Note: the PDK is modified. The flow below ran on ASAP7 with modified .lib files, in which the cells' delays, pin capacitances and power were randomly rescaled. The results are therefore not those of the original ASAP7. The other PDK files (.lef, .gds, wire RC) are unchanged.

`src/rtl/key_scan.sv`:
```
// key_scan: debounced active-low push-button front end.
// Each key is synchronised, debounced and turned into a clean level plus
// single-cycle press / release / click (short press) / long-press events.
//
// Ports:
//   sys_clk      system clock, the only clock
//   sys_rst      synchronous active-high reset
//   key_n        raw button pins, active-low, asynchronous
//   key_level    debounced state, 1 = pressed
//   key_press    one-cycle pulse when a press is accepted
//   key_release  one-cycle pulse when a release is accepted
//   key_click    one-cycle pulse with key_release if no long press fired
//   key_long     one-cycle pulse LONG_CYC cycles after key_press
module key_scan #(
  parameter int unsigned NUM_KEYS     = 2,
  parameter int unsigned DEBOUNCE_CYC = 270_000,
  parameter int unsigned LONG_CYC     = 27_000_000
) (
  input  logic                sys_clk,
  input  logic                sys_rst,
  input  logic [NUM_KEYS-1:0] key_n,
  output logic [NUM_KEYS-1:0] key_level,
  output logic [NUM_KEYS-1:0] key_press,
  output logic [NUM_KEYS-1:0] key_release,
  output logic [NUM_KEYS-1:0] key_click,
  output logic [NUM_KEYS-1:0] key_long
);

  localparam int unsigned DW = (DEBOUNCE_CYC > 2) ? $clog2(DEBOUNCE_CYC) : 1;
  localparam int unsigned HW = $clog2(LONG_CYC + 1);

  localparam logic [DW-1:0] DB_LAST   = DW'(DEBOUNCE_CYC - 1);
  localparam logic [HW-1:0] HOLD_LAST = HW'(LONG_CYC - 1);
  localparam logic [HW-1:0] HOLD_MAX  = HW'(LONG_CYC);

  typedef enum logic [1:0] {
    IDLE     = 2'd0,
    DB_PRESS = 2'd1,
    HELD     = 2'd2,
    DB_REL   = 2'd3
  } state_t;

  for (genvar i = 0; i < NUM_KEYS; i++) begin : g_key
    logic          sync1, sync2, k;
    state_t        state, state_nxt;
    logic [DW-1:0] dcnt, dcnt_nxt;
    logic [HW-1:0] hcnt, hcnt_nxt;
    logic          long_flag, long_flag_nxt;
    logic          level_q, press_q, release_q, click_q, long_q;
    logic          level_nxt, press_nxt, release_nxt, click_nxt, long_nxt;

    assign k = ~sync2;

    // Synchroniser, state, counters and registered outputs
    always_ff @(posedge sys_clk) begin
      if (sys_rst) begin
        sync1     <= 1'b1;
        sync2     <= 1'b1;
        state     <= IDLE;
        dcnt      <= '0;
        hcnt      <= '0;
        long_flag <= 1'b0;
        level_q   <= 1'b0;
        press_q   <= 1'b0;
        release_q <= 1'b0;
        click_q   <= 1'b0;
        long_q    <= 1'b0;
      end else begin
        sync1     <= key_n[i];
        sync2     <= sync1;
        state     <= state_nxt;
        dcnt      <= dcnt_nxt;
        hcnt      <= hcnt_nxt;
        long_flag <= long_flag_nxt;
        level_q   <= level_nxt;
        press_q   <= press_nxt;
        release_q <= release_nxt;
        click_q   <= click_nxt;
        long_q    <= long_nxt;
      end
    end

    // Next-state, counter and event logic
    always_comb begin
      state_nxt     = state;
      dcnt_nxt      = dcnt;
      hcnt_nxt      = hcnt;
      long_flag_nxt = long_flag;
      level_nxt     = level_q;
      press_nxt     = 1'b0;
      release_nxt   = 1'b0;
      click_nxt     = 1'b0;
      long_nxt      = 1'b0;

      // Hold timer runs through release bounces; saturates at LONG_CYC
      if (state == HELD || state == DB_REL) begin
        if (hcnt < HOLD_MAX) hcnt_nxt = hcnt + HW'(1);
        if (hcnt == HOLD_LAST) begin
          long_nxt      = 1'b1;
          long_flag_nxt = 1'b1;
        end
      end

      case (state)
        IDLE: begin
          if (k) begin
            state_nxt = DB_PRESS;
            dcnt_nxt  = '0;
          end
        end
        DB_PRESS: begin
          if (!k) begin
            state_nxt = IDLE;
          end else if (dcnt == DB_LAST) begin
            state_nxt     = HELD;
            press_nxt     = 1'b1;
            level_nxt     = 1'b1;
            hcnt_nxt      = '0;
            long_flag_nxt = 1'b0;
          end else begin
            dcnt_nxt = dcnt + DW'(1);
          end
        end
        HELD: begin
          if (!k) begin
            state_nxt = DB_REL;
            dcnt_nxt  = '0;
          end
        end
        DB_REL: begin
          if (k) begin
            state_nxt = HELD;
          end else if (dcnt == DB_LAST) begin
            state_nxt   = IDLE;
            release_nxt = 1'b1;
            // A long event firing on this same edge also suppresses the click
            click_nxt   = ~(long_flag | long_nxt);
            level_nxt   = 1'b0;
          end else begin
            dcnt_nxt = dcnt + DW'(1);
          end
        end
        default: state_nxt = IDLE;
      endcase
    end

    assign key_level[i]   = level_q;
    assign key_press[i]   = press_q;
    assign key_release[i] = release_q;
    assign key_click[i]   = click_q;
    assign key_long[i]    = long_q;
  end

endmodule
```
`config.mk`:
```
export PLATFORM = asap7
export DESIGN_NAME = key_scan
export DESIGN_NICKNAME = d
export VERILOG_FILES = /design/src/rtl/key_scan.sv
export SDC_FILE = /design/constraint.sdc
export NUM_CORES = 1
export LEC_CHECK = 0
export ABC_AREA = 1
export BUFFER_PORTS_ARGS = -buffer_cell BUFx3_ASAP7_75t_R
export CAP_MARGIN = 40
export CORE_ASPECT_RATIO = 0.9
export CORE_MARGIN = 3
export CORE_UTILIZATION = 56
export CORNER = TC
export DETAILED_ROUTE_END_ITERATION = 12
export PLACE_DENSITY = 0.82
export SKIP_LAST_GASP = 1
export SYNTH_ARGS = -nofsm -noshare
export SYNTH_HDL_FRONTEND = slang
export SYNTH_SLANG_ARGS = --single-unit
export TC_NLDM_LIB_FILES = /design/modified/asap7sc7p5t_AO_RVT_TT_nldm_211120.lib /design/modified/asap7sc7p5t_INVBUF_RVT_TT_nldm_220122.lib /design/modified/asap7sc7p5t_OA_RVT_TT_nldm_211120.lib /design/modified/asap7sc7p5t_SIMPLE_RVT_TT_nldm_211120.lib /design/modified/asap7sc7p5t_SEQ_RVT_TT_nldm_220123.lib
```
`constraint.sdc`:
```
# times in ps, capacitances in fF
create_clock -name sys_clk -period 250 [get_ports sys_clk]
set_input_delay 25 -clock sys_clk [delete_from_list [all_inputs] [get_ports sys_clk]]
set_output_delay 25 -clock sys_clk [all_outputs]
set_load 2 [all_outputs]
```
`asap7_excerpts/config.mk`:
```
# From asap7/config.mk (excerpt)
# The design's config.mk overrides what is set with ?=.
export DONT_USE_CELLS          = *x1p*_ASAP7* *xp*_ASAP7*
export DONT_USE_CELLS          += SDF* ICG*
export IO_PLACER_H             ?= M4
export IO_PLACER_V             ?= M5
export MIN_ROUTING_LAYER       ?= M2
export MIN_CLK_ROUTING_LAYER   ?= M4
export MAX_ROUTING_LAYER       ?= M7
```
`asap7_excerpts/tech.lef`:
```
# From asap7/lef/asap7_tech_1x_201209.lef (excerpt)
LAYER M2
  TYPE ROUTING ;
  DIRECTION HORIZONTAL ;
  WIDTH 0.018 ;
  PITCH 0.045 0.036 ;
END M2
LAYER M3
  TYPE ROUTING ;
  DIRECTION VERTICAL ;
  PITCH 0.036 ;
  WIDTH 0.018 ;
END M3
LAYER M4
  TYPE ROUTING ;
  DIRECTION HORIZONTAL ;
  PITCH 0.048 ;
  WIDTH 0.024 ;
END M4
LAYER M5
  TYPE ROUTING ;
  DIRECTION VERTICAL ;
  PITCH 0.048 ;
  WIDTH 0.024 ;
END M5
LAYER M6
  TYPE ROUTING ;
  DIRECTION HORIZONTAL ;
  PITCH 0.064 ;
  WIDTH 0.032 ;
END M6
LAYER M7
  TYPE ROUTING ;
  DIRECTION VERTICAL ;
  PITCH 0.064 ;
  WIDTH 0.032 ;
  TYPE ROUTING ;
  DIRECTION VERTICAL ;
END M7
# From asap7/lef/asap7sc7p5t_28_R_1x_220121a.lef (excerpt)
SITE asap7sc7p5t
  CLASS CORE ;
  SIZE 0.054 BY 0.270 ;
END asap7sc7p5t
```
`asap7_excerpts/setRC.tcl`:
```
# From asap7/setRC.tcl (excerpt)
# kohm/um and fF/um, for estimates until the routed wires are extracted.
set_layer_rc -layer M2 -resistance 4.62311E-02 -capacitance 1.84542E-01
set_layer_rc -layer M3 -resistance 3.63251E-02 -capacitance 1.53955E-01
set_layer_rc -layer M4 -resistance 2.03083E-02 -capacitance 1.89434E-01
set_layer_rc -layer M5 -resistance 1.93005E-02 -capacitance 1.71593E-01
set_layer_rc -layer M6 -resistance 1.18619E-02 -capacitance 1.76146E-01
set_layer_rc -layer M7 -resistance 1.25311E-02 -capacitance 1.47030E-01
set_wire_rc -signal -resistance 3.23151E-02 -capacitance 1.73323E-01
set_wire_rc -clock -resistance 5.13971E-02 -capacitance 1.44549E-01
```
`asap7_excerpts/modified/cells.lib`:
```
/* modified .lib (not the original values) */
/* An excerpt, not the whole library; the values are the modified ones that the flow read. Cells:
   for some kinds of gate, the type with the most total area after synthesis of run 1. It also
   covers part of the worst setup path after synthesis of run 1. Delay tables are given for some
   arcs of that path, cut to the rows and columns near its slews and loads. Where several tables fit
   an arc's edges, the slowest sets its delay; tables that set no delay on this path are left out.
   Further tables are examples, with their first few index points only. All files have the units and
   conditions of the first. Everything else is left out. */
/* /design/modified/asap7sc7p5t_AO_RVT_TT_nldm_211120.lib (modified) */
library (asap7sc7p5t_AO_RVT_TT_nldm_211120) {
  delay_model : table_lookup;
  capacitive_load_unit (1,ff);
  leakage_power_unit : "1pW";
  time_unit : "1ps";
  voltage_unit : "1V";
  nom_voltage : 0.7;
  lu_table_template (delay_template_7x7_x1) {
    variable_1 : input_net_transition;
    variable_2 : total_output_net_capacitance;
  }
  power_lut_template (power_template_7x7_x1) {
    variable_1 : input_transition_time;
    variable_2 : total_output_net_capacitance;
  }
  cell (AOI21x1_ASAP7_75t_R) {
    area : 0.11664;
    leakage_power () {
      value : 96.4888;
    }
    pin (Y) {
      direction : output;
      function : "(!A1 * !B) + (!A2 * !B)";
      timing () {
        related_pin : "A2";
        timing_sense : negative_unate;
        timing_type : combinational;
        cell_rise (delay_template_7x7_x1) {
          index_1 ("10, 20");
          index_2 ("0.72, 1.44");
          values ( \
            "14.0659, 17.5313", \
            "17.0807, 20.7753" \
          );
        }
      }
      internal_power () {
        related_pin : "B";
        when : "(!A1 * !A2)";
        rise_power (power_template_7x7_x1) {
          index_1 ("5, 10");
          index_2 ("0.36, 0.72, 1.44");
          values ( \
            "0.383022, 0.388982, 0.396254", \
            "0.374347, 0.38176, 0.388466" \
          );
        }
      }
    }
    pin (A1) {
      direction : input;
      capacitance : 0.867766;
      rise_capacitance : 0.857087;
      fall_capacitance : 0.867766;
    }
    pin (A2) {
      direction : input;
      capacitance : 0.751365;
      rise_capacitance : 0.751365;
      fall_capacitance : 0.750723;
    }
    pin (B) {
      direction : input;
      capacitance : 0.884809;
      rise_capacitance : 0.884809;
      fall_capacitance : 0.883272;
    }
  }
}
/* /design/modified/asap7sc7p5t_INVBUF_RVT_TT_nldm_220122.lib (modified) */
library (asap7sc7p5t_INVBUF_RVT_TT_nldm_211120) {
  lu_table_template (delay_template_7x7_x1) {
    variable_1 : input_net_transition;
    variable_2 : total_output_net_capacitance;
  }
  cell (BUFx2_ASAP7_75t_R) {
    area : 0.0729;
    leakage_power () {
      value : 64.1202;
    }
    pin (Y) {
      direction : output;
      function : "A";
    }
    pin (A) {
      direction : input;
      capacitance : 0.45948;
      rise_capacitance : 0.45948;
      fall_capacitance : 0.459438;
    }
  }
  cell (BUFx3_ASAP7_75t_R) {
    area : 0.08748;
    pin (Y) {
      direction : output;
      function : "A";
      timing () {
        related_pin : "A";
        timing_sense : positive_unate;
        timing_type : combinational;
        cell_fall (delay_template_7x7_x1) {
          index_1 ("10, 20, 40");
          index_2 ("1.44, 2.88, 5.76");
          values ( \
            "21.4495, 24.0627, 28.4586", \
            "25.7663, 28.3566, 32.7282", \
            "33.0275, 35.7524, 40.2689" \
          );
        }
      }
    }
    pin (A) {
      direction : input;
      capacitance : 0.541447;
      rise_capacitance : 0.541447;
      fall_capacitance : 0.541427;
    }
  }
  cell (INVx1_ASAP7_75t_R) {
    area : 0.04374;
    leakage_power () {
      value : 38.3691;
    }
    pin (Y) {
      direction : output;
      function : "!A";
      timing () {
        related_pin : "A";
        timing_sense : negative_unate;
        timing_type : combinational;
        cell_rise (delay_template_7x7_x1) {
          index_1 ("20, 40");
          index_2 ("1.44, 2.88, 5.76");
          values ( \
            "14.0471, 19.4714, 29.8609", \
            "19.0427, 25.9772, 36.7649" \
          );
        }
      }
    }
    pin (A) {
      direction : input;
      capacitance : 0.557935;
      rise_capacitance : 0.557935;
      fall_capacitance : 0.557682;
    }
  }
}
/* /design/modified/asap7sc7p5t_OA_RVT_TT_nldm_211120.lib (modified) */
library (asap7sc7p5t_OA_RVT_TT_nldm_211120) {
  lu_table_template (delay_template_7x7_x1) {
    variable_1 : input_net_transition;
    variable_2 : total_output_net_capacitance;
  }
  cell (OAI21x1_ASAP7_75t_R) {
    area : 0.11664;
    leakage_power () {
      value : 124.676;
    }
    pin (Y) {
      direction : output;
      function : "(!A1 * !A2) + (!B)";
      timing () {
        related_pin : "B";
        timing_sense : negative_unate;
        timing_type : combinational;
        when : "(!A1 * A2)";
        cell_fall (delay_template_7x7_x1) {
          index_1 ("5, 10, 20");
          index_2 ("2.88, 5.76, 11.52");
          values ( \
            "15.1547, 23.7281, 40.8594", \
            "16.7459, 25.401, 42.392", \
            "20.1479, 28.6682, 45.8481" \
          );
        }
      }
    }
    pin (A1) {
      direction : input;
      capacitance : 0.923292;
      rise_capacitance : 0.923292;
      fall_capacitance : 0.910552;
    }
    pin (A2) {
      direction : input;
      capacitance : 0.790573;
      rise_capacitance : 0.790573;
      fall_capacitance : 0.79051;
    }
    pin (B) {
      direction : input;
      capacitance : 1.03807;
      rise_capacitance : 1.0363;
      fall_capacitance : 1.03807;
    }
  }
}
/* /design/modified/asap7sc7p5t_SIMPLE_RVT_TT_nldm_211120.lib (modified) */
library (asap7sc7p5t_SIMPLE_RVT_TT_nldm_211120) {
  lu_table_template (delay_template_7x7_x1) {
    variable_1 : input_net_transition;
    variable_2 : total_output_net_capacitance;
  }
  power_lut_template (power_template_7x7_x1) {
    variable_1 : input_transition_time;
    variable_2 : total_output_net_capacitance;
  }
  cell (AND2x4_ASAP7_75t_R) {
    area : 0.1458;
    pin (Y) {
      direction : output;
      function : "(A * B)";
      timing () {
        related_pin : "B";
        timing_sense : positive_unate;
        timing_type : combinational;
        cell_rise (delay_template_7x7_x1) {
          index_1 ("10, 20, 40, 80");
          index_2 ("2.88, 5.76");
          values ( \
            "24.0129, 28.2733", \
            "27.8187, 32.0684", \
            "33.6444, 38.0004", \
            "41.3822, 45.7813" \
          );
        }
      }
    }
    pin (A) {
      direction : input;
      capacitance : 0.756887;
      rise_capacitance : 0.756887;
      fall_capacitance : 0.740104;
    }
    pin (B) {
      direction : input;
      capacitance : 0.729949;
      rise_capacitance : 0.729233;
      fall_capacitance : 0.729949;
    }
  }
  cell (AND3x1_ASAP7_75t_R) {
    area : 0.08748;
    leakage_power () {
      value : 74.5624;
    }
    pin (Y) {
      direction : output;
      function : "(A * B * C)";
    }
    pin (A) {
      direction : input;
      capacitance : 0.436419;
      rise_capacitance : 0.435935;
      fall_capacitance : 0.436419;
    }
    pin (B) {
      direction : input;
      capacitance : 0.409231;
      rise_capacitance : 0.409231;
      fall_capacitance : 0.400415;
    }
    pin (C) {
      direction : input;
      capacitance : 0.408695;
      rise_capacitance : 0.408695;
      fall_capacitance : 0.399065;
    }
  }
  cell (NAND2x1_ASAP7_75t_R) {
    area : 0.08748;
    leakage_power () {
      value : 49.2672;
    }
    pin (Y) {
      direction : output;
      function : "(!A) + (!B)";
      timing () {
        related_pin : "A";
        timing_sense : negative_unate;
        timing_type : combinational;
        cell_rise (delay_template_7x7_x1) {
          index_1 ("5, 10");
          index_2 ("0.72, 1.44, 2.88");
          values ( \
            "13.0751, 16.81, 24.0947", \
            "15.2365, 19.094, 26.3544" \
          );
        }
      }
    }
    pin (A) {
      direction : input;
      capacitance : 0.871361;
      rise_capacitance : 0.871361;
      fall_capacitance : 0.839494;
    }
    pin (B) {
      direction : input;
      capacitance : 0.871491;
      rise_capacitance : 0.870182;
      fall_capacitance : 0.871491;
    }
  }
  cell (NOR2x1_ASAP7_75t_R) {
    area : 0.08748;
    leakage_power () {
      value : 44.3139;
    }
    pin (Y) {
      direction : output;
      function : "(!A * !B)";
      timing () {
        related_pin : "B";
        timing_sense : negative_unate;
        timing_type : combinational;
        cell_fall (delay_template_7x7_x1) {
          index_1 ("20, 40");
          index_2 ("0.72, 1.44, 2.88");
          values ( \
            "12.1494, 15.4275, 20.6617", \
            "15.8894, 20.3574, 27.2525" \
          );
        }
      }
    }
    pin (A) {
      direction : input;
      capacitance : 0.991346;
      rise_capacitance : 0.954106;
      fall_capacitance : 0.991346;
    }
    pin (B) {
      direction : input;
      capacitance : 1.00701;
      rise_capacitance : 1.00701;
      fall_capacitance : 1.00456;
    }
  }
  cell (OR3x1_ASAP7_75t_R) {
    area : 0.08748;
    leakage_power () {
      value : 52.3568;
    }
    pin (Y) {
      direction : output;
      function : "(A) + (B) + (C)";
      timing () {
        related_pin : "A";
        timing_sense : positive_unate;
        timing_type : combinational;
        cell_fall (delay_template_7x7_x1) {
          index_1 ("20, 40");
          index_2 ("1.44, 2.88");
          values ( \
            "22.2727, 26.235", \
            "25.9935, 29.9985" \
          );
        }
      }
      internal_power () {
        related_pin : "C";
        rise_power (power_template_7x7_x1) {
          index_1 ("5, 10");
          index_2 ("0.72, 1.44, 2.88");
          values ( \
            "0.13234, 0.137877, 0.142654", \
            "0.12746, 0.132895, 0.138539" \
          );
        }
      }
    }
    pin (A) {
      direction : input;
      capacitance : 0.532358;
      rise_capacitance : 0.532358;
      fall_capacitance : 0.530471;
    }
    pin (B) {
      direction : input;
      capacitance : 0.497756;
      rise_capacitance : 0.487569;
      fall_capacitance : 0.497756;
    }
    pin (C) {
      direction : input;
      capacitance : 0.498013;
      rise_capacitance : 0.486876;
      fall_capacitance : 0.498013;
    }
  }
  cell (XOR2x2_ASAP7_75t_R) {
    area : 0.16038;
    leakage_power () {
      value : 112.469;
    }
    pin (Y) {
      direction : output;
      function : "(A * !B) + (!A * B)";
      timing () {
        related_pin : "A";
        timing_sense : positive_unate;
        timing_type : combinational;
        when : "!B";
        cell_rise (delay_template_7x7_x1) {
          index_1 ("5, 10, 20");
          index_2 ("1.44, 2.88, 5.76");
          values ( \
            "15.2302, 17.8132, 22.24", \
            "16.0278, 18.609, 23.0357", \
            "17.5067, 20.0758, 24.4871" \
          );
        }
      }
    }
    pin (A) {
      direction : input;
      capacitance : 0.663003;
      rise_capacitance : 0.604186;
      fall_capacitance : 0.663003;
    }
    pin (B) {
      direction : input;
      capacitance : 0.699862;
      rise_capacitance : 0.699862;
      fall_capacitance : 0.694323;
    }
  }
}
/* /design/modified/asap7sc7p5t_SEQ_RVT_TT_nldm_220123.lib (modified) */
library (asap7sc7p5t_SEQ_RVT_TT_nldm_220123) {
  lu_table_template (delay_template_7x7) {
    variable_1 : input_net_transition;
    variable_2 : total_output_net_capacitance;
  }
  power_lut_template (passive_power_template_7x1) {
    variable_1 : input_transition_time;
  }
  cell (DFFHQNx1_ASAP7_75t_R) {
    area : 0.2916;
    leakage_power () {
      value : 147.032;
    }
    pin (QN) {
      direction : output;
      function : "IQN";
      timing () {
        related_pin : "CLK";
        timing_sense : non_unate;
        timing_type : rising_edge;
        cell_rise (delay_template_7x7) {
          index_1 ("5, 10");
          index_2 ("1.44, 2.88, 5.76, 11.52");
          values ( \
            "42.9596, 49.5468, 60.5921, 80.2089", \
            "44.3965, 50.9851, 62.0289, 81.6458" \
          );
        }
      }
    }
    pin (CLK) {
      direction : input;
      capacitance : 0.332315;
      rise_capacitance : 0.332127;
      fall_capacitance : 0.332315;
      internal_power () {
        when : "(!D * !QN)";
        fall_power (passive_power_template_7x1) {
          index_1 ("5, 10, 20");
          values ( \
            "0.636959, 0.63315, 0.626602" \
          );
        }
      }
    }
    pin (D) {
      direction : input;
      capacitance : 0.391175;
      rise_capacitance : 0.391175;
      fall_capacitance : 0.388994;
    }
    ff (IQN,IQNN) {
      clocked_on : "CLK";
      next_state : "!D";
    }
  }
}
```
Results with the modified .lib:
[Yosys cells after proc, flatten, opt, wreduce, memory -nomap -nowiden]
Cells that the tools add are included.
Cells by class
  $add $sub $neg: 4
  magnitude comparators: 2
  equality and inequality tests: 26
  muxes and demuxes: 62
  bitwise logic cells: 12
  reductions and logical operators: 18
Operators with widths (count)
  2-to-1 mux 25 bit: 10
  2-to-1 mux 19 bit: 10
  one-hot mux 19 bit (4 select lines): 2
  adder 25 x 1 -> 25 bit (second input constant): 2
  equality test 25 bit (second input constant): 2
  less-than comparator 25 bit (second input constant): 2
  adder 19 x 1 -> 19 bit (second input constant): 2
  equality test 19 bit (second input constant): 2
  2-to-1 mux 1 bit: 24
  2-to-1 mux 2 bit: 12
  != test 2 bit (second input constant): 10
  one-hot mux 2 bit (4 select lines): 2
  AND reduction 4 bit: 4
  OR reduction 3 bit: 4
  NOT 1 bit: 10
  AND reduction 5 bit: 2
  equality test 2 bit (second input constant): 4
  OR reduction 4 bit: 2
  != test 3 x 2 -> 1 bit (second input constant): 2
  != test 3 bit (second input constant): 2
  equality test 2 x 1 -> 1 bit (second input constant): 2
  zero test 2 bit: 2
  != test 2 x 1 -> 1 bit (second input constant): 2
  one-hot mux 1 bit (2 select lines): 2
  3 further kinds: 6
Storage, ports and cells
  bits in registers: 108
  output and inout bits: 10
  word-level logic and storage cells: 146

[Longest topological paths before layout]
Gate-level depths: netlist of run 1.
  depth in word-level cells: 6
  gate-level depth with buffers: 11

[Worst setup path before layout of run 1]
OpenSTA, ideal clock, no wires.
  kind: reg-to-reg
  from: register g_key[1].state[1]
  to: register g_key[1].dcnt[12]
  arrival: 244.6 ps
  data required time: 236.4 ps
  setup slack: -8.2 ps
  stages on the path, launching flop included: 10
  path buffers: 1
  clock period less this slack: 258.2 ps
  cells stage by stage: DFFHQNx1 INVx2 NOR2x1 NOR2x1 INVx1 OAI21x1 BUFx3 OR3x1 AOI21x1 AND2x4
Between the ends
  longest elaborated chain between the ends: 3
Ends and longest elaborated chain
  start, declared: line 45  | state_t state, state_nxt;
  start signal, assigned: line 71  | state <= state_nxt;
  equality test 2 x 1 -> 1 bit, or another cell as far along: line 104  | case (state)
  != test 2 bit (no source line)
  AND reduction 4 bit (no source line)
  end signal, assigned: line 72  | dcnt <= dcnt_nxt;
  end, declared: line 46  | logic [DW-1:0] dcnt, dcnt_nxt;
Parallel ways exist; a longest one is shown, timed or not.
A chain may end at the register's enable or synchronous reset.

[Worst setup path after layout of run 1]
  from: register g_key[0].dcnt[10]
  to: register g_key[0].dcnt[0]
Between the ends
  longest elaborated chain between the ends: 4
Ends and longest elaborated chain (line)
  start, declared: 46
  start signal, assigned: 72
  equality test 19 bit *: 114, 133
  2-to-1 mux 19 bit *
  2-to-1 mux 19 bit, on equally long branches
  one-hot mux 19 bit (4 select lines) *
Mark *: on every way between the ends. The rest lies on a longest branch, timed or not. The select of a mux whose other input is x is not followed.

[The excerpt's cells in the synthesized netlist of run 1]
Cells by type
  DFFHQNx1: count 108, total area 31.493 µm²
  OR3x1: count 136, total area 11.897 µm²
  AOI21x1: count 58, total area 6.765 µm²
  OAI21x1: count 54, total area 6.299 µm²
  NAND2x1: count 56, total area 4.899 µm²
  NOR2x1: count 44, total area 3.849 µm²
  INVx1: count 87, total area 3.805 µm²
  XOR2x2: count 18, total area 2.887 µm²
  BUFx2: count 31, total area 2.260 µm²
  BUFx3: count 9, total area 0.787 µm²
  AND3x1: count 8, total area 0.700 µm²
  AND2x4: count 1, total area 0.146 µm²
  types not in the excerpt (18): count 156, total area 16.432 µm²
  all cells: count 766, total area 92.218 µm²

[Worst setup path after synthesis of run 1, arc by arc]
OpenSTA, ideal clock, no wires.
Start of the path
  kind: reg-to-reg
  clock arrival at the launching flip-flop: 0.0 ps
Arc by arc
  DFFHQNx1: arc CLK to QN, edges rise to rise, input transition 0.0 ps, fanout 5, load capacitance 3.52 fF, arc delay 50.5 ps, arrival at the output 50.5 ps
  INVx2: arc A to Y, edges rise to fall, input transition 35.2 ps, fanout 2, load capacitance 1.41 fF, arc delay 10.8 ps, arrival at the output 61.4 ps
  NOR2x1: arc B to Y, edges fall to rise, input transition 11.6 ps, fanout 3, load capacitance 2.74 fF, arc delay 19.1 ps, arrival at the output 80.4 ps
  NOR2x1: arc B to Y, edges rise to fall, input transition 29.3 ps, fanout 4, load capacitance 2.05 fF, arc delay 20.3 ps, arrival at the output 100.7 ps
  INVx1: arc A to Y, edges fall to rise, input transition 22.8 ps, fanout 2, load capacitance 1.47 fF, arc delay 14.9 ps, arrival at the output 115.6 ps
  OAI21x1: arc B to Y, edges rise to fall, input transition 17.3 ps, fanout 7, load capacitance 4.60 fF, arc delay 24.3 ps, arrival at the output 139.9 ps
  BUFx3: arc A to Y, edges fall to fall, input transition 35.6 ps, fanout 10, load capacitance 5.59 fF, arc delay 38.3 ps, arrival at the output 178.3 ps
  OR3x1: arc A to Y, edges fall to fall, input transition 20.7 ps, fanout 3, load capacitance 2.41 fF, arc delay 25.1 ps, arrival at the output 203.3 ps
  AOI21x1: arc A2 to Y, edges fall to rise, input transition 15.5 ps, fanout 1, load capacitance 0.73 fF, arc delay 15.8 ps, arrival at the output 219.1 ps
  AND2x4: arc B to Y, edges rise to rise, input transition 24.7 ps, fanout 1, load capacitance 0.39 fF, arc delay 25.5 ps, arrival at the output 244.6 ps
At the end point
  arrival: 244.6 ps
  data required time: 236.4 ps
  setup slack: -8.2 ps

Results with the modified .lib:
==> reports/qor.txt, run 1 <==
==================================================================================
Area share of the largest cell type after synthesis                          34.2%
Count of cell types in the netlist                                              30
Outcome                                                               finished, final reports clean
Number of remaining DRC errors                                                   0
Post-synth design cell area                                             92.2 sq um
Path depth of the worst reg2reg path                                             8
Critical path fanouts, max                                                       6
CP peak stage delay                                                          51 ps
Headroom to the max-slew limit                                               74.9%
Design Power                                                               1.02 mW
Placeable core area                                                      160 sq um
DR vias                                                                       6747
Total wire length                                                          1.65 mm
Height of the chip                                                         18.2 um
Filler Cell Count                                                              823
WL per Instance                                                            1.79 um
Reported net switching power                                              0.163 mW
Series of cell instances along the critical path                      INVx2, NAND2x2, OR4x1, OR4x2, NAND2x2, BUFx6f, OR2x2, AND3x1
Logic gate share of total power                                               5.1%
Post-Route Skew                                                            6.01 ps
Static leakage                                                             59.1 nW
Cell type with the highest occurrence count on the critical path      NAND2x2_ASAP7_75t_R
Synth Area per Inst                                                    0.120 sq um
Final weighted congestion in routability-driven placement                    0.570
Fin. max-slew vios                                                               0
Global router's overall resource usage                                       5.65%
Biggest area contributors in the synthesized netlist                  DFFHQNx1_ASAP7_75t_R 34%, OR3x1_ASAP7_75t_R 13%, AOI21x1_ASAP7_75t_R 7.3%, OAI21x1_ASAP7_75t_R 6.8%, NAND2x1_ASAP7_75t_R 5.3%
Critical Path Slowest Stage Cell                                      DFFHQNx1_ASAP7_75t_R
Max-capacitance violation count                                                  0
Clock latency on the worst-skew pair                                         78 ps
Cell count of the worst hold path                                                4
Worst ir drop on vdd                                                       3.97 mV
Fraction of the yosys area taken by sequential cells                         34.2%
Flip-flop and latch count after synthesis                                      108
Antenna Nets Post-Route                                                          0
Number of clock sinks seen by CTS                                              108
Worst Max-Slew Pin Slew                                                    80.2 ps
Root buffer cell                                                      BUFx4_ASAP7_75t_R
Final worst-path cycle share                                                 97.8%
Setup Slack @ Placement                                                   -1.08 ps
Accumulated negative setup slack                                              0 ps
HPWL Detailed                                                              1.23 mm
Ant diodes                                                                       0
Clock slew seen by the registers of the worst setup and hold paths           31 ps
Power density over the cells                                          10000 nW/um^2
Crit Path Category                                                         reg2reg
Shortest period the worst path allows                                       245 ps
HP Class                                                                    in2reg
Boundary pin count                                                              14
Area Growth Syn to Fin                                                       10.1%
Kind of start point of the critical path                                  register
Net count of the mapped netlist                                                770
CTS Buf Count                                                                    9
Data required time at the worst endpoint                                    316 ps
Horiz. Die Dim                                                             19.5 um
Initial core utilization                                                     57.5%
Setup crit end kind                                                       register
Gate count after technology mapping                                            766
Number of DRC markers in iteration 0                                           149
Wire length of the first global-routing pass                               2.78 mm
Clk network pwr share                                                        39.4%
Final global-route overflow total                                                0
Setup ws final                                                             5.46 ps
M3 routed WL                                                                867 um
Post-synth top area cell                                              DFFHQNx1_ASAP7_75t_R
Standard-cell rows                                                              44
Total M4 wirelength after detailed routing                                  154 um
Largest net degree at the start of global routing                               22
Signal arrival time at the worst endpoint                                   311 ps
Port bufs                                                                       13
Post-DR vias/cell                                                             7.31
Deepest clock path buffer count                                                  2
Nets@finish                                                                    834
Proportion of power drawn by flip-flops and latches                          55.5%
Number of setup violations in the final report                                   0
Die Outline Area                                                         355 sq um
Maximum achievable frequency                                              4090 MHz
H-tree levels                                                                    3
Via count of the first global-routing pass                                    6261
Detailed-routing wirelength on M2                                           606 um
Pre-antenna DRT Iters                                                            7
Switching Fraction                                                           16.0%
Internal portion of total power                                           0.856 mW
Number of endpoints with negative hold slack in the final report                 0
Unrepaired setup endpoints after global routing                               true
Yosys warning total                                                              1
Share of final-layout standard cells stronger than drive strength 1          25.5%
Clock tree from TritonCTS                                                    built
==================================================================================
[per-stage QoR]
stage | area [sq um] | hold slack (ps) | utilization (%) | instances
4_1_cts | 101 | 0.184 | 62.7 | 912
3_5_place_dp | 97.9 | 41.7 | 61.1 | 889
6_report | 101 | 19.9 | 63.3 | 923
3_3_place_gp | 97.9 | 41.9 | 61.1 | 889
2_1_floorplan | 92.5 | 29.6 | - | 766
5_1_grt | 101 | 18.3 | 63.3 | 923
[repair_timing]
item                                   CTS  global route
setup buffers                            2             7
setup endpoints to repair                2            17
pin swaps                                1             3
endpoints found under the hold margin   14             3
gates cloned                             0             1
hold buffers                             5             3
resized for setup                        0             5
[registers in the layout, summed over array words and instances, names as in the netlist]
name,flops
g_key.dcnt,38
g_key.state,4
g_key.hcnt,50
g_key.level_q,2
g_key.release_q,2
g_key.sync1,2
g_key.sync2,2
g_key.press_q,2
g_key.long_flag,2
g_key.click_q,2
g_key.long_q,2
[cell usage after synthesis]
cell type               n
XOR2x2_ASAP7_75t_R     18
OR5x1_ASAP7_75t_R      15
OR3x1_ASAP7_75t_R     136
BUFx3_ASAP7_75t_R       9
OR3x2_ASAP7_75t_R       1
AO21x1_ASAP7_75t_R     10
AND2x4_ASAP7_75t_R      1
NOR3x1_ASAP7_75t_R      1
INVx2_ASAP7_75t_R       7
NAND2x1_ASAP7_75t_R    56
BUFx4f_ASAP7_75t_R      1
AND3x1_ASAP7_75t_R      8
XNOR2x2_ASAP7_75t_R     5
OR4x1_ASAP7_75t_R      48
BUFx2_ASAP7_75t_R      31
OA21x2_ASAP7_75t_R      2
AND2x2_ASAP7_75t_R      5
OA211x2_ASAP7_75t_R     1
INVx1_ASAP7_75t_R      87
BUFx12f_ASAP7_75t_R     2
NOR2x1_ASAP7_75t_R     44
OAI21x1_ASAP7_75t_R    54
OR4x2_ASAP7_75t_R       1
DFFHQNx1_ASAP7_75t_R  108
NOR2x2_ASAP7_75t_R      1
NAND2x2_ASAP7_75t_R     6
AOI22x1_ASAP7_75t_R     1
AOI21x1_ASAP7_75t_R    58
BUFx6f_ASAP7_75t_R      8
OR2x2_ASAP7_75t_R      41
[power by group through the flow]
stage | combinational [mW] | clock, mW | sequential [mW]
final | 0.0514 | 0.402 | 0.565
after global routing | 0.0536 | 0.417 | 0.565
after CTS | 0.0479 | 0.403 | 0.565
after detailed placement | 0.0447 | 0 | 0.591
after global placement | 0.0441 | 0 | 0.591
after floorplan | 0.0403 | 0 | 0.591
[cell type report]
cell class / instances / area [sq um] / area share, %
Clock buffer: 14 / 1.88 / 1.85
Inverter: 94 / 4.24 / 4.18
Sequential cell: 108 / 31.5 / 31.0
Clock inverter: 2 / 0.160 / 0.158
Timing Repair Buffer: 104 / 9.30 / 9.17
Multi-Input combinational cell: 513 / 51.8 / 51.1
Tap cell: 88 / 2.57 / 2.53
[metal layers]
metal	track usage (%)	up-vias	share of wire, %
M7	0	-	0
M6	0	0	0
M5	0.932	2	1.3
M4	1.70	32	9.3
M3	12.2	365	52
M2	12.2	3647	37
M1	-	2701	-
[path summary, 6_finish.rpt]
check	to	slack [ps]	startpoint
hold / removal	g_key[0].dcnt[4]	20	sys_rst
setup / recovery	g_key[0].dcnt[0]	5	g_key[0].dcnt[10]
hold reg to reg	g_key[0].sync2	39	g_key[0].sync1
setup reg to reg	g_key[0].dcnt[0]	5	g_key[0].dcnt[10]
[cell usage in the layout, fill, tap and decap left out, drive strengths merged]
cell	netlist	routed
OA211	1	1
AND2	6	6
AOI22	1	1
OR3	137	137
OR4	49	49
BUF	51	118
NAND2	62	62
XNOR2	5	5
XOR2	18	18
AND3	8	8
INV	94	96
OA21	2	2
AO21	10	10
AOI21	58	58
OAI21	54	54
NOR3	1	1
DFFHQN	108	108
OR5	15	15
OR2	41	41
NOR2	45	45
[kinds of logic after synthesis]
| family | share of synthesized area (%) |
|---|---|
| AO/OA/AOI/OAI | 15.6 |
| flip-flops | 34.2 |
| AND/OR/NAND/NOR | 36.4 |
| XOR/XNOR | 4.00 |
| buffers and inverters | 9.83 |
[worst max-delay path: cells and delay by family (launching register included)]
family	cells	cell delay [ps]
DFF	1	51
buffers and inverters	2	43
and+or+nand+nor	6	138
No activity file was read; power rests on OpenSTA's default activity.
==> inputs of run 2 (changes only) <==
Settings changed: CORE_ASPECT_RATIO 0.9 to 0.7.
Results with the modified .lib:
==> run 2 against run 1 <==
Net effect: non-clock buffer count decreased by 3; critical endpoint is now g_key[1].dcnt[18]; die area rose by 0.63%; worst setup slack worse by 4.2 ps; fmax down 1.7%; sequential power about the same; power fell by 7.4%; sequential cell count unchanged; critical path type unchanged; clock power fell by 20%.
==> reports/qor.txt, run 2 (synthesis gave the netlist of run 1 again) <==
==================================================================================
Post-Route Skew                                                            4.84 ps   was 6.01 ps
Pre-antenna DRT Iters                                                            4   was 7
Clock tree from TritonCTS                                                    built   unchanged
Height of the chip                                                         16.7 um   was 18.2 um
WL per Instance                                                            1.93 um   was 1.79 um
H-tree levels                                                                    3   unchanged
HP Class                                                                    in2reg   unchanged
Shortest period the worst path allows                                       249 ps   was 245 ps
Outcome                                                               finished, final reports clean   unchanged
Deepest clock path buffer count                                                  2   unchanged
Worst ir drop on vdd                                                       4.90 mV   was 3.97 mV
Static leakage                                                             58.4 nW   was 59.1 nW
Most used cells in the layout excluding fill and tap cells            135 x OR3x1_ASAP7_75t_R, 108 x DFFHQNx1_ASAP7_75t_R, 87 x INVx1_ASAP7_75t_R   was 135 x OR3x1_ASAP7_75t_R, 108 x DFFHQNx1_ASAP7_75t_R, 90 x BUFx3_ASAP7_75t_R
Post-DR vias/cell                                                             7.38   was 7.31
Root buffer cell                                                      BUFx4_ASAP7_75t_R   unchanged
Clock latency on the worst-skew pair                                         78 ps   about the same
M3 GRT Util                                                                  11.4%   was 12.2%
Global-route track usage on M2                                               13.7%   was 12.2%
Crit Path Category                                                         reg2reg   unchanged
Signal arrival time at the worst endpoint                                   315 ps   was 311 ps
Data required time at the worst endpoint                                    316 ps   about the same
Number of flip-flops under the largest register name                            50   unchanged
Maximum achievable frequency                                              4020 MHz   was 4090 MHz
Standard-cell rows                                                              38   was 44
DR vias                                                                       6700   was 6747
Filler Cell Count                                                              768   was 823
Worst Max-Slew Pin Slew                                                    66.9 ps   was 80.2 ps
Area Growth Syn to Fin                                                       9.14%   was 10.1%
Power density over the cells                                          9370 nW/um^2   was 10000 nW/um^2
Kind of start point of the critical path                                  register   unchanged
Share of final-layout standard cells stronger than drive strength 1          25.2%   was 25.5%
Accumulated negative setup slack                                              0 ps   unchanged
Design Power                                                              0.943 mW   was 1.02 mW
Antenna Nets Post-Route                                                          0   unchanged
Via count of the first global-routing pass                                    6239   was 6261
Boundary pin count                                                              14   unchanged
Nets@finish                                                                    831   was 834
Clock slew seen by the registers of the worst setup and hold paths           31 ps   about the same
Unrepaired setup endpoints after global routing                               true   unchanged
Port bufs                                                                       13   unchanged
Die Outline Area                                                         357 sq um   was 355 sq um
Initial core utilization                                                     58.8%   was 57.5%
Final worst-path cycle share                                                 99.5%   was 97.8%
Total wire length                                                          1.75 mm   was 1.65 mm
CTS Buf Count                                                                    9   unchanged
Final global-route overflow total                                                0   unchanged
Number of DRC markers in iteration 0                                           163   was 149
Leading registers by flop count                                       g_key.hcnt (50), g_key.dcnt (38), g_key.state (4)   unchanged
Setup crit end kind                                                       register   unchanged
Most common cell after layout, fill and taps aside                    OR3x1_ASAP7_75t_R   unchanged
Largest net degree at the start of global routing                               27   was 22
Register name with the most flops                                       g_key.hcnt   unchanged
Global router's overall resource usage                                       5.80%   was 5.65%
Ant diodes                                                                       0   unchanged
Number of remaining DRC errors                                                   0   unchanged
Wire length of the first global-routing pass                               2.85 mm   was 2.78 mm
Busiest grt layer                                                               M2   unchanged
M4 track utilization from global routing                                     2.15%   was 1.70%
Horiz. Die Dim                                                             21.3 um   was 19.5 um
Placeable core area                                                      157 sq um   was 160 sq um
Critical path fanouts, max                                                      12   was 6
HPWL Detailed                                                              1.34 mm   was 1.23 mm
Number of setup violations in the final report                                   0   unchanged
Number of clock sinks seen by CTS                                              108   unchanged
Fin. max-slew vios                                                               0   unchanged
Max-capacitance violation count                                                  0   unchanged
Number of endpoints with negative hold slack in the final report                 0   unchanged
Headroom to the max-slew limit                                               79.1%   was 74.9%
Final weighted congestion in routability-driven placement                    0.582   was 0.570
==================================================================================
==> run 2: cell count changes in the layout (fill, tap and decap cells not counted), sizes merged <==
cell	change
INV	+4
BUF	-7
==> run 2: path summary, 6_finish.rpt <==
kind | startpoint | end | slack, ps | cells past startpoint
worst max-delay path | g_key[1].dcnt[17] | g_key[1].dcnt[18] | 1 | 8
worst min-delay path | sys_rst | g_key[1].release_q | 15 | 5
worst max register to register | g_key[1].dcnt[17] | g_key[1].dcnt[18] | 1 | 8
worst min register to register | g_key[1].sync1 | g_key[1].sync2 | 41 | 1
==> run 2: cell type report <==
cell class / instances / area [sq um] / share of cell area [%]
repair buffers: 101 / 9.17 / 9.11
clock buffers: 10 / 1.24 / 1.23
clock inverters: 6 / 0.423 / 0.420
inverters: 94 / 4.26 / 4.23
flip-flops and latches: 108 / 31.5 / 31.3
well taps: 76 / 2.22 / 2.20
multi-input cells: 513 / 51.8 / 51.5
==> run 2: power by group <==
part	switching, mW	total, mW	internal (mW)
Sequential	0.00115	0.565	0.564
Clock	0.140	0.322	0.182
Combinational	0.0257	0.0550	0.0292
==> run 2: timing repair <==
action,4_1_cts,5_1_grt
gates resized for setup,1,7
setup endpoints to repair,1,26
pin swaps,0,2
hold buffers,7,2
setup buffers,0,8
gates cloned,0,0
hold endpoints to repair,9,2
==> run 2: metal layers <==
layer,routed length [um],part of all wire [%]
M6,0,0
M3,852,49
M5,25,1.4
M7,0,0
M4,204,12
M2,667,38
==> run 2: through the flow <==
step | cell area [sq um] | setup WS (ps) | cells | hold WS [ps] | utilization [%]
CTS | 99.5 | 1.65 | 898 | 0.380 | 63.5
global route | 101 | -6.17 | 908 | 10.8 | 64.2
finish | 101 | 1.25 | 908 | 15.4 | 64.2
global placement | 97.3 | 7.54 | 875 | 41.0 | 62.1
floorplan | 92.5 | -3.31 | 766 | 29.6 | -
detailed placement | 97.3 | 2.64 | 875 | 41.0 | 62.1
==> run 2: worst max-delay path, cell delays in order, from the launching register on <==
cell and delay [ps]:
DFFHQNx1_ASAP7_75t_R 53, INVx1_ASAP7_75t_R 14, OR4x1_ASAP7_75t_R 26, OR3x1_ASAP7_75t_R 27
OAI21x1_ASAP7_75t_R 37, BUFx6f_ASAP7_75t_R 38, OR3x1_ASAP7_75t_R 15, OAI21x1_ASAP7_75t_R 11
AOI21x1_ASAP7_75t_R 15
==> inputs of run 3 (changes only) <==
Settings changed: RECOVER_POWER set to 100, REMOVE_ABC_BUFFERS set to 1.
Results with the modified .lib:
==> run 3 against run 2 <==
Net effect: utilization is 0.28 points lower; combinational power is 3% lower; critical endpoint is now g_key[1].dcnt[3]; largest cell class unchanged; die area unchanged.
==> reports/qor.txt, run 3 (synthesis gave the netlist of run 1 again) <==
==================================================================================
Global router's overall resource usage                                       5.72%   was 5.80%
Initial core utilization                                                     58.8%   unchanged
DR vias                                                                       6792   was 6700
Series of cell instances along the critical path                      OR2x2, OR2x2, OR3x2, OAI21x1, BUFx6f, OAI21x1, AO21x1, INVx1   was INVx1, OR4x1, OR3x1, OAI21x1, BUFx6f, OR3x1, OAI21x1, AOI21x1
Data required time at the worst endpoint                                    316 ps   about the same
Critical path's top delay family                                      compound AO/OA/AOI/OAI gates   was simple AND/OR/NAND/NOR gates
Unrepaired setup endpoints after global routing                               true   unchanged
Worst Max-Slew Pin Slew                                                    75.1 ps   was 66.9 ps
Ant diodes                                                                       0   unchanged
Global-route track usage on M2                                               13.7%   about the same
M3 GRT Util                                                                  11.3%   was 11.4%
Max-capacitance violation count                                                  0   unchanged
Horiz. Die Dim                                                             21.3 um   unchanged
Critical Path Slowest Stage Cell                                      DFFHQNx1_ASAP7_75t_R   unchanged
Final global-route overflow total                                                0   unchanged
Outcome                                                               finished, final reports clean   unchanged
Root buffer cell                                                      BUFx4_ASAP7_75t_R   unchanged
Number of DRC markers in iteration 0                                           153   was 163
Number of endpoints with negative hold slack in the final report                 0   unchanged
Static leakage                                                             58.0 nW   was 58.4 nW
Critical path fanouts, max                                                      13   was 12
Post-DR vias/cell                                                             7.45   was 7.38
Number of setup violations in the final report                                   0   unchanged
CTS Buf Count                                                                    9   unchanged
Number of remaining DRC errors                                                   0   unchanged
Port bufs                                                                       13   unchanged
Largest net degree at the start of global routing                               20   was 27
Setup slack of the most critical reg-to-reg path                            0.2 ps   was 1 ps
Number of flip-flops under the largest register name                            50   unchanged
Pre-antenna DRT Iters                                                            4   unchanged
Final weighted congestion in routability-driven placement                    0.587   was 0.582
Worst ir drop on vdd                                                       4.18 mV   was 4.90 mV
Headroom to the max-slew limit                                               76.5%   was 79.1%
Standard-cell rows                                                              38   unchanged
Shortest period the worst path allows                                       250 ps   was 249 ps
HPWL Detailed                                                              1.32 mm   was 1.34 mm
HP Class                                                                    in2reg   unchanged
CP peak stage delay                                                          53 ps   about the same
Deepest clock path buffer count                                                  2   unchanged
Critical path buffer and inverter count                                          2   unchanged
Via count of the first global-routing pass                                    6250   was 6239
Boundary pin count                                                              14   unchanged
Busiest grt layer                                                               M2   unchanged
Placeable core area                                                      157 sq um   unchanged
Nets@finish                                                                    836   was 831
Antenna Nets Post-Route                                                          0   unchanged
Total wire length                                                          1.73 mm   was 1.75 mm
Design Power                                                              0.893 mW   was 0.943 mW
Final worst-path cycle share                                                 99.9%   was 99.5%
H-tree levels                                                                    3   unchanged
Clock slew seen by the registers of the worst setup and hold paths           30 ps   was 31 ps
Number of clock sinks seen by CTS                                              108   unchanged
Die Outline Area                                                         357 sq um   unchanged
Leading registers by flop count                                       g_key.hcnt (50), g_key.dcnt (38), g_key.state (4)   unchanged
Signal arrival time at the worst endpoint                                   316 ps   was 315 ps
Share of final-layout standard cells stronger than drive strength 1          25.5%   was 25.2%
Crit Path Category                                                         reg2reg   unchanged
Filler Cell Count                                                              799   was 768
Register name with the most flops                                       g_key.hcnt   unchanged
Most common cell after layout, fill and taps aside                    OR3x1_ASAP7_75t_R   unchanged
Fin. max-slew vios                                                               0   unchanged
Worst hold margin                                                          12.9 ps   was 15.4 ps
Setup crit end kind                                                       register   unchanged
Height of the chip                                                         16.7 um   unchanged
Wire length of the first global-routing pass                               2.83 mm   was 2.85 mm
Maximum achievable frequency                                              4000 MHz   was 4020 MHz
Clock latency on the worst-skew pair                                         77 ps   was 78 ps
Post-Route Skew                                                            4.74 ps   was 4.84 ps
Kind of start point of the critical path                                  register   unchanged
WL per Instance                                                            1.90 um   was 1.93 um
Most used cells in the layout excluding fill and tap cells            135 x OR3x1_ASAP7_75t_R, 108 x DFFHQNx1_ASAP7_75t_R, 86 x INVx1_ASAP7_75t_R   was 135 x OR3x1_ASAP7_75t_R, 108 x DFFHQNx1_ASAP7_75t_R, 87 x INVx1_ASAP7_75t_R
Setup Slack @ Placement                                                    1.62 ps   was 2.64 ps
M4 track utilization from global routing                                     1.75%   was 2.15%
Setup ws final                                                            0.199 ps   was 1.25 ps
Power density over the cells                                          8910 nW/um^2   was 9370 nW/um^2
Area Growth Syn to Fin                                                       8.66%   was 9.14%
Clock tree from TritonCTS                                                    built   unchanged
==================================================================================
[run 3: per-stage QoR]
stage,instances,TNS (ps),instance area (sq um),util [%]
finish,912,0,100,63.9
global route,912,-53.3,100,63.9
CTS,901,-0.614,99.4,63.4
detailed placement,878,0,97.4,62.1
global placement,878,0,97.4,62.1
floorplan,715,-2198,87.4,-
[run 3: final cells by class]
type | count | area (sq um) | area share, %
clock buffers | 11 | 1.06 | 1.06
inverters | 94 | 4.23 | 4.22
multi-input cells | 513 | 51.7 | 51.6
clock inverters | 4 | 0.262 | 0.262
flip-flops and latches | 108 | 31.5 | 31.4
well taps | 76 | 2.22 | 2.21
repair buffers | 106 | 9.21 | 9.20
[run 3: per-layer routing]
metal	wire length, um	vias up
M2	662	3569
M5	17	2
M6	0	0
M4	208	33
M1	-	2704
M3	846	484
M7	0	-
[run 3: timing repair]
item / 4_1_cts / 5_1_grt
setup buffers: 2 / 7
pin swaps: 1 / 3
endpoints found under the setup margin: 3 / 32
hold buffers: 6 / 2
hold endpoints to repair: 6 / 2
cloned: 0 / 2
resized for setup: 0 / 9
[run 3: where the power goes]
part / internal [mW] / switching [mW] / total, mW
Combinational: 0.0275 / 0.0256 / 0.0531
Sequential: 0.564 / 0.00106 / 0.565
Clock: 0.143 / 0.132 / 0.275
[run 3: path summary, 6_finish.rpt]
| kind | start | end | cells past startpoint |
|---|---|---|---|
| setup reg to reg | g_key[1].dcnt[10] | g_key[1].dcnt[3] | 8 |
| hold / removal | sys_rst | g_key[0].sync2 | 4 |
| setup / recovery | g_key[1].dcnt[10] | g_key[1].dcnt[3] | 8 |
| hold reg to reg | g_key[0].sync1 | g_key[0].sync2 | 1 |
[run 3: worst min-delay path, stage by stage]
cell and delay [ps]:
BUFx2_ASAP7_75t_R 17, BUFx3_ASAP7_75t_R 26, INVx1_ASAP7_75t_R 20, NAND2x1_ASAP7_75t_R 13
